==> config.mk <==
export PLATFORM = ihp-sg13g2
export DESIGN_NAME = name_packer
export DESIGN_NICKNAME = d
export VERILOG_FILES = /design/src/rtl/name_packer.sv
export SDC_FILE = /design/constraint.sdc
export NUM_CORES = 1
export LEC_CHECK = 0
export BUFFER_PORTS_ARGS = -buffer_cell sg13g2_buf_4
export CAP_MARGIN = 20
export CORE_MARGIN = 20
export CORE_UTILIZATION = 45
export CTS_BUF_LIST = sg13g2_buf_8
export CTS_CLUSTER_SIZE = 8
export DETAILED_ROUTE_END_ITERATION = 12
export GPL_TIMING_DRIVEN = 0
export PLACE_DENSITY_LB_ADDON = 0.3
export SKIP_CTS_REPAIR_TIMING = 1
export SKIP_LAST_GASP = 1
export SLEW_MARGIN = 20
export SYNTH_ARGS = -nofsm -noshare
export SYNTH_HDL_FRONTEND = slang
export SYNTH_SLANG_ARGS = --single-unit
==> constraint.sdc <==
create_clock -name clk -period 4.39 [get_ports clk]
set_input_delay 0.6585 -clock clk [delete_from_list [all_inputs] [get_ports clk]]
set_output_delay 0.6585 -clock clk [all_outputs]
set_load 0.1 [all_outputs]
==> src/rtl/name_packer.sv <==
// name_packer: splits an NDN name byte stream into hash-sized chunks.
// Bytes of a component are packed little-endian (first byte in lane 0) into
// an accumulation register; a chunk is emitted when a component closes, when
// the register fills, or when the name ends. Separators never appear in data.
//
// Handshake semantics (both ports): a transfer happens in a cycle where
// valid=1 and ready=1 at the rising edge of clk. The producer holds valid and
// its payload stable until that transfer; ready may change freely. Here
// in_ready is the inverse of out_valid, so the packer never accepts a byte in
// the cycle a chunk leaves, and out_ready is ignored while out_valid=0.
module name_packer #(
    parameter logic [7:0] SEP         = 8'h2F,
    parameter int         CHUNK_BYTES = 8
) (
    input  logic                     clk,
    input  logic                     rst,
    input  logic [7:0]               in_byte,
    input  logic                     in_valid,
    input  logic                     in_last,
    output logic                     in_ready,
    output logic [CHUNK_BYTES*8-1:0] data,
    output logic [5:0]               len,
    output logic                     out_valid,
    input  logic                     out_ready,
    output logic                     comp_end,
    output logic                     name_end,
    output logic [0:0]               dbg_state,
    output logic [$clog2(CHUNK_BYTES+1)-1:0] dbg_count
);

    localparam int DW = CHUNK_BYTES * 8;
    localparam int CW = $clog2(CHUNK_BYTES + 1);

    localparam logic [0:0] ST_COLLECT = 1'b0;
    localparam logic [0:0] ST_EMIT    = 1'b1;

    logic [0:0]    state;
    logic [CW-1:0] count;
    logic [DW-1:0] acc;

    logic          accept;
    logic          is_sep;
    logic [CW-1:0] count_inc;
    logic [DW-1:0] acc_ins;

    logic          emit;
    logic [DW-1:0] emit_data;
    logic [5:0]    emit_len;
    logic          emit_comp_end;
    logic          emit_name_end;

    assign accept    = in_valid && (state == ST_COLLECT);
    assign is_sep    = (in_byte == SEP);
    assign count_inc = count + 1'b1;

    // Accumulator with the incoming byte placed at lane `count`.
    always_comb begin
        acc_ins = acc;
        for (int i = 0; i < CHUNK_BYTES; i++) begin
            if (count == CW'(i)) begin
                acc_ins[i*8 +: 8] = in_byte;
            end
        end
    end

    // Decide whether the accepted byte closes a chunk, and what that chunk is.
    always_comb begin
        emit          = 1'b0;
        emit_data     = '0;
        emit_len      = '0;
        emit_comp_end = 1'b0;
        emit_name_end = 1'b0;
        if (accept) begin
            if (!is_sep) begin
                // Data byte: close on name end or when the register fills.
                if (in_last || (count_inc == CW'(CHUNK_BYTES))) begin
                    emit          = 1'b1;
                    emit_data     = acc_ins;
                    emit_len      = 6'(count_inc);
                    emit_comp_end = in_last;
                    emit_name_end = in_last;
                end
            end else if (count != '0) begin
                // Separator after data: close the component.
                emit          = 1'b1;
                emit_data     = acc;
                emit_len      = 6'(count);
                emit_comp_end = 1'b1;
                emit_name_end = in_last;
            end else if (in_last) begin
                // Trailing separator with nothing pending: empty end-of-name marker.
                emit          = 1'b1;
                emit_name_end = 1'b1;
            end
            // Leading or repeated separator without in_last: dropped.
        end
    end

    // Accumulation register and byte count; cleared whenever a chunk is emitted.
    always_ff @(posedge clk or posedge rst) begin
        if (rst) begin
            acc   <= '0;
            count <= '0;
        end else if (accept) begin
            if (emit) begin
                acc   <= '0;
                count <= '0;
            end else if (!is_sep) begin
                acc   <= acc_ins;
                count <= count_inc;
            end
        end
    end

    // COLLECT/EMIT state machine with registered chunk outputs held until taken.
    always_ff @(posedge clk or posedge rst) begin
        if (rst) begin
            state    <= ST_COLLECT;
            data     <= '0;
            len      <= '0;
            comp_end <= 1'b0;
            name_end <= 1'b0;
        end else begin
            case (state)
                ST_COLLECT: begin
                    if (emit) begin
                        state    <= ST_EMIT;
                        data     <= emit_data;
                        len      <= emit_len;
                        comp_end <= emit_comp_end;
                        name_end <= emit_name_end;
                    end
                end
                ST_EMIT: begin
                    if (out_ready) begin
                        state    <= ST_COLLECT;
                        data     <= '0;
                        len      <= '0;
                        comp_end <= 1'b0;
                        name_end <= 1'b0;
                    end
                end
                default: begin
                    state <= ST_COLLECT;
                end
            endcase
        end
    end

    assign out_valid = (state == ST_EMIT);
    assign in_ready  = (state == ST_COLLECT);
    assign dbg_state = state;
    assign dbg_count = count;

endmodule

==> results of run 1 <==
critical path, cell delays in order:
cell	delay, ps
buf_4	90
buf_1	260
and2_1	160
and4_1	180
buf_8	90
a21o_1	100
buf_4	130
buf_8	100
buf_1	240
buf_8	150
buf_1	190
a22oi_1	140
inv_1	50
power breakdown:
part | switching, mW | internal (mW)
Clock | 0.423 | 0.823
Combinational | 0.547 | 0.259
Sequential | 0.0449 | 1.88
Total | 1.01 | 2.96
layer usage:
layer,vias to the layer above,global-route usage (%),wire length (um)
Metal2,3257,23.2,16700
Metal3,172,15.3,14800
Metal5,-,0,0
Metal1,3420,-,-
Metal4,0,0.165,1120
sequential cells by signal, summed over array words and instances (netlist names):
name       flops
acc           64
data          64
dbg_count      4
len            4
comp_end       1
dbg_state      1
name_end       1
cell usage in the layout, fill, tap and decap left out, drive strengths merged, types with 11 or more instances in the layout:
master	Yosys	layout
buf	89	317
o21ai	148	148
dfrbpq	139	139
and2	132	132
a22oi	105	105
inv	61	72
mux2	49	49
a21oi	16	16
a21o	15	15
nand2	13	13
nand3	11	11
logic make-up (layout without fill, tap and decap cells):
logic type             after synthesis  count (layout)
AOI/OAI and AO/OA                  284             284
buffers and inverters              150             389
DFF                                139             139
muxes                               49              49
other                                1               2
and+or+nand+nor                    192             192
final timing paths:
check,start,end,slack [ps]
worst min register to register,acc[58]$_DFFE_PP0P_,acc[58]$_DFFE_PP0P_,280
worst max-delay path,in_byte[2],acc[48]$_DFFE_PP0P_,2020
max in group asynchronous,rst,acc[41]$_DFFE_PP0P_,2850
worst min-delay path,acc[58]$_DFFE_PP0P_,acc[58]$_DFFE_PP0P_,280
min in group asynchronous,rst,data[52]$_DFFE_PP0P_,940
worst max register to register,dbg_count[2]$_DFFE_PP0P_,acc[15]$_DFFE_PP0P_,2220
synth_stat cells:
library cell / count / area (um2)
buf_1: 37 / 269
and3_1: 9 / 114
nor4_1: 2 / 21.8
o21ai_1: 148 / 1340
mux2_1: 49 / 889
nor2b_1: 7 / 63.5
nand2_2: 1 / 10.9
dfrbpq_1: 139 / 6810
a22oi_1: 105 / 1140
tielo: 1 / 7.26
or3_1: 1 / 12.7
nand2_1: 12 / 87.1
buf_2: 20 / 181
a21oi_1: 16 / 145
buf_4: 18 / 261
nor3_2: 1 / 16.3
buf_8: 14 / 330
or4_1: 2 / 29.0
nor3_1: 2 / 18.1
nand4_1: 1 / 10.9
and2_1: 132 / 1200
nor4_2: 1 / 21.8
nor2_2: 2 / 21.8
inv_1: 61 / 332
nor2_1: 6 / 43.5
nand2b_1: 1 / 9.07
and4_1: 1 / 14.5
nand3_1: 11 / 99.8
a21o_1: 15 / 191
final cells by class:
cell class | instances | area (um2)
Buffer | 89 | 1040
Clock buffer | 49 | 1160
Clock inverter | 11 | 59.9
Fill cell | 1632 | 12800
Inverter | 61 | 332
Multi-Input combinational cell | 525 | 5500
Sequential cell | 139 | 6810
Tie cell | 2 | 14.5
Timing Repair Buffer | 179 | 1890
through the flow:
| step | std cells | cell area [um2] | utilization [%] | total power, mW |
|---|---|---|---|---|
| 2_1_floorplan | 816 | 13700 | - | 2.50 |
| 3_3_place_gp | 897 | 14900 | 50.2 | 2.71 |
| 3_5_place_dp | 995 | 15600 | 52.6 | 2.74 |
| 4_1_cts | 1055 | 16800 | 56.7 | 3.97 |
| 5_1_grt | 1055 | 16800 | 56.7 | 4.10 |
| 6_report | 1055 | 16800 | 56.7 | 3.97 |
==> flow_summary.ini, run 1 <==
[run_status]
status = finished with violations
violations = max-fanout violations

[global_routing]
first_global_vias = 7073
grt_pass1_wl_um = 49700
grt_max_degree = 17
antenna_found_initial = 0
grt_overflow = 0
grt.total_usage_pct = 9.46

[die]
die_area_mm2 = 0.0460
ios = 92
die_height_um = 214
die_x_um = 214
core_area_mm2 = 0.0296
tapcell.inserted = 0
initial_utilization_pct = 46.2
rows = 45

[worst_hold_path]
hold_depth = 1
hold_class = register to register

[placed_design]
port_buffers = 81
hpwl_um = 24500
place_congestion = 0.503
preCtsSetupSlack_ps = 1710

[drt]
drt-pass1-iter-count = 5
drtAntennaViolNets = 0
drt-total-wl_um = 32600
drc_errors = 0
wl_per_cell_um = 30.9
vias = 6849
drtIter0Drc = 415
viasPerCell = 6.49

[logic_synthesis]
synth-simple-area-share_pct = 13.1
ys_ff_latch = 139
synthXorXnorAreaFrac_pct = 0
synth.avg_cell_area_um2 = 16.8
seq_area_frac_synth_pct = 49.7
synth-compound-area-share_pct = 20.6
synth.distinct_cells = 29
syn_area_mm2 = 0.0137
synth_comb_area_leader = compound AO/OA/AOI/OAI gates
synth_mux_area_share_pct = 6.49
yosysWarnings = 1
netlist_instances = 815

[timing]
maxSlewHeadroom_pct = 86.0
fin_setup_tns_ps = 0
min_period_ps = 2370
skew_ps = 8.31
finalSetupViolations = 0
drv_fanout = 1
rsz0062_at_grt = no
finalCritPeriodShare_pct = 54.0
finalHoldViolations = 0
layout_setup_ws_ps = 2020
maxSlewViolCount = 0
worstMarginPinSlew_ps = 351
holdWs_ps = 283
max_clock_freq_ghz = 0.422

[setup_path]
reg2reg_depth = 13
cp_max_fo = 8
worstPathRequired_ps = 4570
critPathKind = input port to register
crit_arrival_ps = 2550
startpoint_type = input port
cp-end-kind = register

[clock_network]
tritoncts.num_buffers = 49
clock_latency_ps = 300
cts.sinks = 139
cts_max_level = 5
clk_pin_slew_ps = 20
cts_tree = built
clockRootBuffer = buf_8
cts_buffer_depth = 3

[final_layout]
area.growth.synth_to_final_pct = 22.7
drive_above_1_share_pct = 17.7
fin_nets = 1059
diodes = 0

[pwr]
irDropWorstVdd_v = 0.00367
power_density_mw_per_mm2 = 237
leakage_nw = 919

[job]
maxCapViolCount = 0
Note: power is estimated with default switching activity, not from simulation.
==> run 2, diff against run 1 <==
==> constraint.sdc (replaced) <==
create_clock -name clk -period 2.2 [get_ports clk]
set_input_delay 0.33 -clock clk [delete_from_list [all_inputs] [get_ports clk]]
set_output_delay 0.33 -clock clk [all_outputs]
set_load 0.1 [all_outputs]
==> run 2 against run 1 <==
Largest power group unchanged; cell count increased by 0.19%; setup slack got worse by 1900 ps; the run still ends with max-fanout violations unresolved; largest cell class unchanged; design area increased by 0.14%; first-iteration DRC count decreased by 1.9%; register-to-register slack got worse by 2100 ps; sequential share of layout area decreased by 0.057 points.
==> flow_summary.ini, run 2 (synthesis results as in run 1) <==
[run_status]
status = finished with violations
violations = max-fanout violations

[clock_network]
cts_max_level = 5
cts_tree = built
clock_latency_ps = 310
cts.sinks = 139
cts_buffer_depth = 3
tritoncts.num_buffers = 49
clk_pin_slew_ps = 20
clockRootBuffer = buf_8

[global_routing]
grt_max_degree = 17
grt_overflow = 0
antenna_found_initial = 0
first_global_vias = 7031
grt_pass1_wl_um = 49200
grt.total_usage_pct = 9.36

[setup_path]
timing.rr.start = dbg_count[2]$_DFFE_PP0P_
reg2reg_to = data[34]$_DFFE_PP0P_
cp_max_fo = 8
startpoint_type = register
critPathKind = register to register
cp-end-kind = register
reg2reg_slack_ps = 160
reg2reg_depth = 13
worstPathRequired_ps = 2360
crit_arrival_ps = 2200

[final_layout]
fin_area_mm2 = 0.0168
final_common_cell = o21ai_1
seqCellArea_mm2 = 0.00681
layout_common_cells = 148 x o21ai_1, 139 x dfrbpq_1, 133 x buf_1
multi_input_area_mm2 = 0.00550
diodes = 0
drive_above_1_share_pct = 18.2
fin_util_pct = 56.8
fillers = 1619
fin_nets = 1061
area.growth.synth_to_final_pct = 22.9
reg_top3 = acc: 64 flops, data: 64 flops

[pwr]
leakage_nw = 919
power_density_mw_per_mm2 = 471
fin_total_pwr_mw = 7.93
irDropWorstVdd_v = 0.00727

[die]
ios = 92
rows = 45
initial_utilization_pct = 46.2
tapcell.inserted = 0
die_area_mm2 = 0.0460
core_area_mm2 = 0.0296
die_height_um = 214
die_x_um = 214

[timing]
max_clock_freq_ghz = 0.490
min_period_ps = 2040
finalHoldViolations = 0
finalSetupViolations = 0
rsz0062_at_grt = no
worstMarginPinSlew_ps = 355
skew_ps = 15.7
maxSlewHeadroom_pct = 85.9
finalCritPeriodShare_pct = 92.8
maxSlewViolCount = 0
drv_fanout = 1

[worst_hold_path]
min-delay-start = out_ready
min_to = dbg_state$_DFF_PP0_
hold_depth = 2
hold_class = input port to register

[drt]
drt-pass1-iter-count = 5
drtIter0Drc = 407
vias = 6893
drt-total-wl_um = 32200
viasPerCell = 6.52
wl_per_cell_um = 30.4
drc_errors = 0
drtAntennaViolNets = 0

[placed_design]
post_dp_cell_area_mm2 = 0.0156
place_congestion = 0.504
port_buffers = 81
hpwl_um = 24200

[job]
maxCapViolCount = 0
[run 2: worst max path at each step]
| stage | slack (ps) | from | to | depth (start not counted) |
|---|---|---|---|---|
| floorplan | 380 | dbg_state$_DFF_PP0_ | len[3]$_DFFE_PP0P_ | 6 |
| global placement | -160 | rst | data[10]$_DFFE_PP0P_ | 2 |
| detailed placement | -130 | in_byte[2] | acc[47]$_DFFE_PP0P_ | 13 |
| CTS | 20 | dbg_count[2]$_DFFE_PP0P_ | data[38]$_DFFE_PP0P_ | 13 |
| global route | 10 | dbg_count[2]$_DFFE_PP0P_ | data[39]$_DFFE_PP0P_ | 13 |
| finish | 160 | dbg_count[2]$_DFFE_PP0P_ | data[34]$_DFFE_PP0P_ | 13 |
[run 2: metal layers]
metal   share of wire (%)  global-route usage, %  wire length (um)
Metal4                3.7                      0              1190
Metal5              0.090                      0                29
Metal2                 52                   23.5             16600
Metal3                 45                   14.8             14400
[run 2: where the power goes]
group,total (mW),internal (mW),switching [mW]
Sequential,3.84,3.75,0.0912
Clock,2.49,1.64,0.846
Combinational,1.60,0.518,1.09
[run 2: area by class of cell]
cell class | instances | area share, %
Tie cell | 2 | 0.0863
Clock buffer | 49 | 6.87
Multi-Input combinational cell | 525 | 32.7
Sequential cell | 139 | 40.5
Inverter | 61 | 1.98
Timing Repair Buffer | 181 | 11.3
Clock inverter | 11 | 0.356
Buffer | 89 | 6.19
[run 2: worst max-delay path, cell delays in order (launching register included)]
cell      delay [ps]
dfrbpq_1         210
buf_8             90
buf_1            140
nand2b_1          90
buf_8             90
buf_1            190
o21ai_1          150
nor2_2           130
buf_4            140
buf_2            160
buf_4            140
buf_1            190
o21ai_1          110
o21ai_1           50
[run 2: metrics by stage]
stage	instances	hold WS (ps)	worst slack [ps]	setup TNS (ps)
4_1_cts	1054	176	22.4	0
3_5_place_dp	994	273	-129	-3610
5_1_grt	1057	177	12.0	0
3_3_place_gp	897	273	-160	-14050
2_1_floorplan	816	263	376	0
6_report	1057	189	158	0
==> run 3, diff against run 2 <==
--- a/config.mk
+++ b/config.mk
@@ -7,7 +7,7 @@
 export LEC_CHECK = 0
 export BUFFER_PORTS_ARGS = -buffer_cell sg13g2_buf_4
 export CAP_MARGIN = 20
-export CORE_MARGIN = 20
+export CORE_MARGIN = 30
 export CORE_UTILIZATION = 45
 export CTS_BUF_LIST = sg13g2_buf_8
 export CTS_CLUSTER_SIZE = 8
@@ -16,7 +16,7 @@
 export PLACE_DENSITY_LB_ADDON = 0.3
 export SKIP_CTS_REPAIR_TIMING = 1
 export SKIP_LAST_GASP = 1
-export SLEW_MARGIN = 20
+export SLEW_MARGIN = 5
 export SYNTH_ARGS = -nofsm -noshare
 export SYNTH_HDL_FRONTEND = slang
 export SYNTH_SLANG_ARGS = --single-unit
==> run 3 against run 2 <==
Via count down 0.68%; largest power group unchanged; combinational power about the same; critical path depth unchanged; utilization down 1.1 points; die area up 20%; the run still ends with max-fanout violations unresolved; cell count about the same; global-route usage down 1.3 points; flip-flop and latch count unchanged; clock skew down 7.2 ps; critical endpoint is now data[38]$_DFFE_PP0P_; largest cell class unchanged.
==> flow_summary.ini, run 3 (synthesis results as in run 1) <==
[final_layout]
drive_above_1_share_pct = 18.1
final_cells = 1058
final_common_cell = o21ai_1
area.growth.synth_to_final_pct = 22.9
diodes = 0
fin_nets = 1062
layout_common_cells = 148 x o21ai_1, 139 x dfrbpq_1, 135 x buf_1
reg_top3 = acc: 64 flops, data: 64 flops
fillers = 1683

[global_routing]
grt_pass1_wl_um = 50500
first_global_vias = 7076
grt_overflow = 0
grt.total_usage_pct = 8.09
grt_max_degree = 17
antenna_found_initial = 0

[pwr]
leakage_nw = 952
seqPwrFrac_pct = 48.4
p_sw_mw = 2.01
internal-power_mw = 5.91
irDropWorstVdd_v = 0.00682
power_density_mw_per_mm2 = 470
p_sw_share_pct = 25.4
clkPwrFrac_pct = 31.2
fin_total_pwr_mw = 7.92
power_frac_comb_pct = 20.4

[timing]
worstMarginPinSlew_ps = 347
min_period_ps = 2050
holdWs_ps = 185
rsz0062_at_grt = no
maxSlewHeadroom_pct = 86.1
max_clock_freq_ghz = 0.487
maxSlewViolCount = 0
drv_fanout = 1
skew_ps = 8.55
finalSetupViolations = 0
finalHoldViolations = 0
finalCritPeriodShare_pct = 93.3

[drt]
drt-total-wl_um = 33400
drc_errors = 0
metal4_length_um = 1300
drtAntennaViolNets = 0
wl_per_cell_um = 31.6
drt-pass1-iter-count = 4
vias = 6846
drtIter0Drc = 413
dr_wl_metal3_um = 15100
viasPerCell = 6.47
drt-metal2-wl_um = 16900

[setup_path]
reg2reg_slack_ps = 150
cp_slowest_cell = dfrbpq_1
startpoint_type = register
cp_slowest_stage_delay_ps = 200
crit_chain = buf_8 > buf_1 > nand2b_1 > buf_8 > buf_1 > o21ai_1 > nor2_2 > buf_4 > buf_2 > buf_4 > buf_1 > o21ai_1 > o21ai_1
cp-end-kind = register
crit_arrival_ps = 2220
critPathKind = register to register
path_delay_family = buffers and inverters
worstPathRequired_ps = 2370
cp_max_fo = 8
crit_buf_inv = 8

[clock_network]
clock_latency_ps = 300
cts.sinks = 139
cts_tree = built
tritoncts.num_buffers = 49
clk_pin_slew_ps = 30
cts_buffer_depth = 3
clockRootBuffer = buf_8
cts_max_level = 5

[placed_design]
place_congestion = 0.521
port_buffers = 81
placed_cells = 994
hpwl_um = 25100

[run_status]
status = finished with violations
violations = max-fanout violations

[die]
tapcell.inserted = 0
core_area_mm2 = 0.0302
die_area_mm2 = 0.0550
ios = 92
initial_utilization_pct = 45.3
die_x_um = 234
rows = 46
die_height_um = 234

[job]
maxCapViolCount = 0

[worst_hold_path]
hold_class = input port to register
## run 3: cell count changes in the layout (fill, tap and decap cells not counted)
cell   delta
buf_1     +2
buf_2     -1
## run 3: path summary, 6_finish.rpt
path	from	end	cells after the start
setup / recovery	dbg_count[2]$_DFFE_PP0P_	data[38]$_DFFE_PP0P_	13
hold reg to reg	acc[63]$_DFFE_PP0P_	acc[63]$_DFFE_PP0P_	1
setup reg to reg	dbg_count[2]$_DFFE_PP0P_	data[38]$_DFFE_PP0P_	13
max in group asynchronous	rst	acc[38]$_DFFE_PP0P_	6
hold / removal	out_ready	dbg_state$_DFF_PP0_	2
min in group asynchronous	rst	acc[63]$_DFFE_PP0P_	4
## run 3: metrics by stage
stage | setup WS [ps] | TNS, ps | instance area, um2 | util [%]
2_1_floorplan | 376 | 0 | 13700 | -
3_3_place_gp | -168 | -15970 | 14900 | 49.2
3_5_place_dp | -152 | -4590 | 15600 | 51.6
4_1_cts | 20.8 | 0 | 16800 | 55.6
5_1_grt | 4.86 | 0 | 16800 | 55.7
6_report | 147 | 0 | 16800 | 55.7
## run 3: cell type report
| type | count | area [um2] | area share (%) |
|---|---|---|---|
| flip-flops and latches | 139 | 6810 | 40.5 |
| multi-input cells | 525 | 5500 | 32.7 |
| repair buffers | 182 | 1910 | 11.4 |
| clock buffers | 49 | 1160 | 6.87 |
| plain buffers | 89 | 1040 | 6.19 |
| inverters | 61 | 334 | 1.98 |
| clock inverters | 11 | 59.9 | 0.356 |
| tie cells | 2 | 14.5 | 0.0862 |
## run 3: power by group through the flow
stage,Combinational (mW),Sequential [mW],Clock (mW)
after global placement,1.52,3.87,0
after detailed placement,1.61,3.86,0
after floorplan,0.644,4.34,0
after CTS,1.61,3.83,2.49
final,1.61,3.83,2.47
after global routing,1.71,3.85,2.62
## run 3: routing by layer
layer	GRT usage, %	share of wire [%]
Metal5	0	0.38
Metal4	0.143	3.9
Metal3	12.8	45
Metal2	20.1	51
